File: src/rtl/mem_arbiter.sv
// Arbitrates the single word-serial DRAM port between icache block reads and
// dcache write-back / refill bursts, one whole BLOCK_SIZE-word burst per grant.
module mem_arbiter #(
    parameter int unsigned BLOCK_SIZE = 8,
    parameter int unsigned ADDR_W     = 32,
    parameter int unsigned DATA_W     = 32
) (
    input  logic              clk,
    input  logic              reset,
    input  logic              ic_rd_req,
    input  logic [ADDR_W-1:0] ic_rd_addr,
    output logic [DATA_W-1:0] ic_rd_data,
    output logic              ic_rd_val,
    input  logic              dc_wr_req,
    input  logic [ADDR_W-1:0] dc_wr_addr,
    input  logic [DATA_W-1:0] dc_wr_data,
    output logic              dc_wr_val,
    input  logic              dc_rd_req,
    input  logic [ADDR_W-1:0] dc_rd_addr,
    output logic [DATA_W-1:0] dc_rd_data,
    output logic              dc_rd_val,
    output logic              mem_req,
    output logic              mem_we,
    output logic [ADDR_W-1:0] mem_addr,
    output logic [DATA_W-1:0] mem_wdata,
    input  logic [DATA_W-1:0] mem_rdata,
    input  logic              mem_val,
    output logic [1:0]        grant,
    output logic              busy
);

    localparam int unsigned CNT_W = $clog2(BLOCK_SIZE) + 1;
    localparam logic [CNT_W-1:0] LAST_WORD = CNT_W'(BLOCK_SIZE - 1);

    typedef enum logic [2:0] {
        IDLE    = 3'd0,
        D_WR    = 3'd1,
        D_RD    = 3'd2,
        I_RD    = 3'd3,
        RELEASE = 3'd4
    } state_t;

    state_t           state;
    state_t           state_nxt;
    logic [CNT_W-1:0] count;
    logic [CNT_W-1:0] count_nxt;
    logic             rr_dc;      // last arbitrated read went to the dcache
    logic             rr_dc_nxt;
    logic             granted_req;

    // State, word counter and round-robin history
    always_ff @(posedge clk) begin
        if (reset) begin
            state <= IDLE;
            count <= '0;
            rr_dc <= 1'b0;
        end else begin
            state <= state_nxt;
            count <= count_nxt;
            rr_dc <= rr_dc_nxt;
        end
    end

    assign granted_req = ((state == D_WR) && dc_wr_req) ||
                         ((state == D_RD) && dc_rd_req) ||
                         ((state == I_RD) && ic_rd_req);

    // Arbitration and burst progress
    always_comb begin
        state_nxt = state;
        count_nxt = count;
        rr_dc_nxt = rr_dc;
        case (state)
            IDLE: begin
                if (dc_wr_req) begin
                    state_nxt = D_WR;
                end else if (dc_rd_req && (!ic_rd_req || !rr_dc)) begin
                    state_nxt = D_RD;
                    rr_dc_nxt = 1'b1;
                end else if (ic_rd_req) begin
                    state_nxt = I_RD;
                    rr_dc_nxt = 1'b0;
                end
            end
            D_WR, D_RD, I_RD: begin
                // The final word wins over a request that has already dropped
                if (mem_val && (count == LAST_WORD)) begin
                    state_nxt = RELEASE;
                    count_nxt = '0;
                end else if (!granted_req) begin
                    state_nxt = IDLE;
                    count_nxt = '0;
                end else if (mem_val) begin
                    count_nxt = count + CNT_W'(1);
                end
            end
            RELEASE: state_nxt = IDLE;
            default: begin
                state_nxt = IDLE;
                count_nxt = '0;
            end
        endcase
    end

    // Port steering decoded from the current state
    always_comb begin
        mem_req    = 1'b0;
        mem_we     = 1'b0;
        mem_addr   = '0;
        mem_wdata  = '0;
        grant      = 2'd0;
        busy       = 1'b0;
        ic_rd_val  = 1'b0;
        dc_rd_val  = 1'b0;
        dc_wr_val  = 1'b0;
        ic_rd_data = mem_rdata;
        dc_rd_data = mem_rdata;
        case (state)
            D_WR: begin
                mem_req   = 1'b1;
                mem_we    = 1'b1;
                mem_addr  = dc_wr_addr;
                mem_wdata = dc_wr_data;
                grant     = 2'd2;
                busy      = 1'b1;
                dc_wr_val = mem_val;
            end
            D_RD: begin
                mem_req   = 1'b1;
                mem_addr  = dc_rd_addr;
                mem_wdata = dc_wr_data;
                grant     = 2'd2;
                busy      = 1'b1;
                dc_rd_val = mem_val;
            end
            I_RD: begin
                mem_req   = 1'b1;
                mem_addr  = ic_rd_addr;
                mem_wdata = dc_wr_data;
                grant     = 2'd1;
                busy      = 1'b1;
                ic_rd_val = mem_val;
            end
            RELEASE: busy = 1'b1;
            default: ;
        endcase
    end

endmodule

File: config.mk
export PLATFORM = asap7
export DESIGN_NAME = mem_arbiter
export DESIGN_NICKNAME = d
export VERILOG_FILES = /design/src/rtl/mem_arbiter.sv
export SDC_FILE = /design/constraint.sdc
export NUM_CORES = 1
export LEC_CHECK = 0
export BUFFER_PORTS_ARGS = -buffer_cell BUFx2_ASAP7_75t_R
export CELL_PAD_IN_SITES_DETAIL_PLACEMENT = 1
export CELL_PAD_IN_SITES_GLOBAL_PLACEMENT = 1
export CORE_MARGIN = 1
export CORE_UTILIZATION = 23
export CORNER = BC
export DETAILED_ROUTE_END_ITERATION = 6
export GPL_TIMING_DRIVEN = 0
export PLACE_DENSITY_LB_ADDON = 0.1
export SYNTH_ARGS = -nofsm -noshare
export SYNTH_HDL_FRONTEND = slang
export SYNTH_SLANG_ARGS = --single-unit
File: constraint.sdc
# times in ps, capacitances in fF
create_clock -name clk -period 370 [get_ports clk]
set_input_delay 74 -clock clk [delete_from_list [all_inputs] [get_ports clk]]
set_output_delay 74 -clock clk [all_outputs]
set_load 0.5 [all_outputs]
==> out/metrics.yaml <==
drc_errors: 0
port-buffer-count: 269
fmax_mhz: 3460
tns_ps: 0
yosys.area_share.adder: 0
timing.final.hold_violations: 0
row_count: 41
htreeDepth: 1
drv_slew: 0
rsz0062_at_grt: "false"
power_density_nw_per_um2: 5420
grt_usage: 0.0890
slew_headroom: 0.848
clock_path_buffers: 2
period_share: 0.781
worstPathArrival_ps: 215
gp_congestion: 0.579
cp-start-kind: "register"
insertion_delay_ps: 34
synth_cells: 319
synth_nets: 485
fin_worst_skew_ps: 0.754
yosys_warnings: 1
overflow: 0
detail-route-antenna-nets: 0
synth_seq_cells: 8
drive_gt1_frac: 0.743
grt_max_degree: 11
diodes: 0
die_height_um: 13.4
p_leak_nw: 34.1
synth-xor-area-share: 0.00537
drt_iter0_markers: 23
root_buffer: "BUFx4"
startpoint: "state[0]"
worstMarginPinSlew_ps: 48.7
cts.sinks: 8
routedWlPerCell_um: 2.08
vias: 3930
grt_pass1_wl_um: 2060
fillers: 1022
seq_area_frac_synth: 0.0780
fin_crit_ps: 289
avgSynthCellArea_um2: 0.0937
io_pins: 302
cts_tree: "done"
drt-total-wl_um: 1400
place_area_um2: 51.9
peakVddDrop_mv: 1.47
synth-compound-area-share: 0.292
rrSetupSlack_ps: 187
syn_area_um2: 29.9
criticalPathCategory: "register to primary output"
max_cap_viol_count: 0
vias_per_cell: 5.84
crit_required_ps: 296
synth_comb_area_leader: "simple AND/OR/NAND/NOR gates"
cts_hold_buffers: 0
hpwl_um: 1230
yosys.area_share.simple: 0.385
worst_r2r_path_depth: 6
grt_pass1_vias: 4052
cts_resized: 0
path_clk_slew_ps: 10
critPathMaxFanout: 10
p_total_w: 0.000283
setup_violations: 0
stdcell_area_um2: 52.2
yosys.cell_types.count: 20
endpoint_kind: "primary output"
nNetsFinal: 759
run_status: "finished, final reports clean"
fp.dieW_um: 13.4
worstSetupEndpoint: "mem_addr[9]"
syn_to_final_growth_pct: 74.6
die_area_um2: 180
first_pass_iters: 2
r2r-end: "count[2]"
r2r_start: "state[1]"
initial_core_util: 0.238
cts_setup_buffers: 0
core-area_um2: 126
holdCritPathClass: "register to register"
cts_buffers: 3
critical path, cell delays in order, from the launching register on:
cell and delay, ps:
DFFHQNx1 43, INVx1 15, BUFx2 27, BUFx2 28, AO21x1 19, AO22x1 18, AND2x2 14, BUFx2 13
flip-flops by register name (all words and copies together) (netlist names):
signal,cells
count,4
state,3
rr_dc,1
Yosys cell counts, drive strengths merged:
library cell  instances  area (µm²)
AOI21                 3       0.350
AO21                 37        3.24
NOR2                  3       0.262
OR2                   1      0.0875
OR3                   2       0.175
AO22                 32        4.20
INV                  10       0.437
NAND2                 5       0.437
AND3                 44        3.85
AND2                 72        6.36
BUF                  90        6.71
AO32                  3       0.350
AND5                  1       0.117
DFFHQN                8        2.33
OR5                   2       0.233
OA21                  3       0.306
AOI22                 2       0.292
XNOR2                 1       0.160
logic make-up after synthesis:
group / Yosys count
compound gates: 80
xor+xnor: 1
buf+inv: 100
flops: 8
simple gates: 130
power by group:
group	total [W]	internal, W	switching [W]
Clock	0.0000309	0.0000193	0.0000116
Combinational	0.000215	0.000140	0.0000759
Sequential	0.0000364	0.0000347	0.00000163
layout by cell type, fill, tap and decap left out, types with 5 or more instances in the layout:
cell type and n:
AND3x1 44, AO22x1 32, DFFHQNx1 8, BUFx2 357
AND2x2 71, NAND2x1 5, INVx1 10, AO21x1 37
layer usage:
layer	vias up	routed length (µm)	GRT usage
M6	0	0	0
M1	1576	-	-
M4	196	153	0.0379
M5	0	193	0.0647
M3	358	552	0.160
M2	1800	500	0.179
M7	-	0	0
stage by stage:
stage / cells / setup WS, ps / utilization / hold WS (ps)
2_1_floorplan: 319 / 146 / - / 41.1
3_3_place_gp: 670 / 119 / 0.413 / 42.4
3_5_place_dp: 670 / 119 / 0.413 / 43.1
4_1_cts: 673 / 81.0 / 0.416 / 43.4
5_1_grt: 673 / 71.4 / 0.416 / 44.4
6_report: 673 / 81.0 / 0.416 / 43.4
how the worst min path moves through the flow:
stage / start / end / slack, ps / cells past startpoint
2_1_floorplan: count[3] / state[2] / 41 / 1
3_3_place_gp: count[3] / state[2] / 42 / 1
3_5_place_dp: count[3] / state[2] / 43 / 1
4_1_cts: count[3] / state[2] / 43 / 1
5_1_grt: count[3] / state[2] / 44 / 1
6_report: count[3] / state[2] / 43 / 1
cell type report:
class                   count  area, µm²  area share
plain buffers              90       6.71       0.128
multi-input cells         211       20.4       0.391
well taps                  82       2.39      0.0458
repair buffers            269       19.6       0.376
flip-flops and latches      8       2.33      0.0447
inverters                  10      0.437     0.00838
clock buffers               3      0.306     0.00587
(Power assumes the default switching activity.)
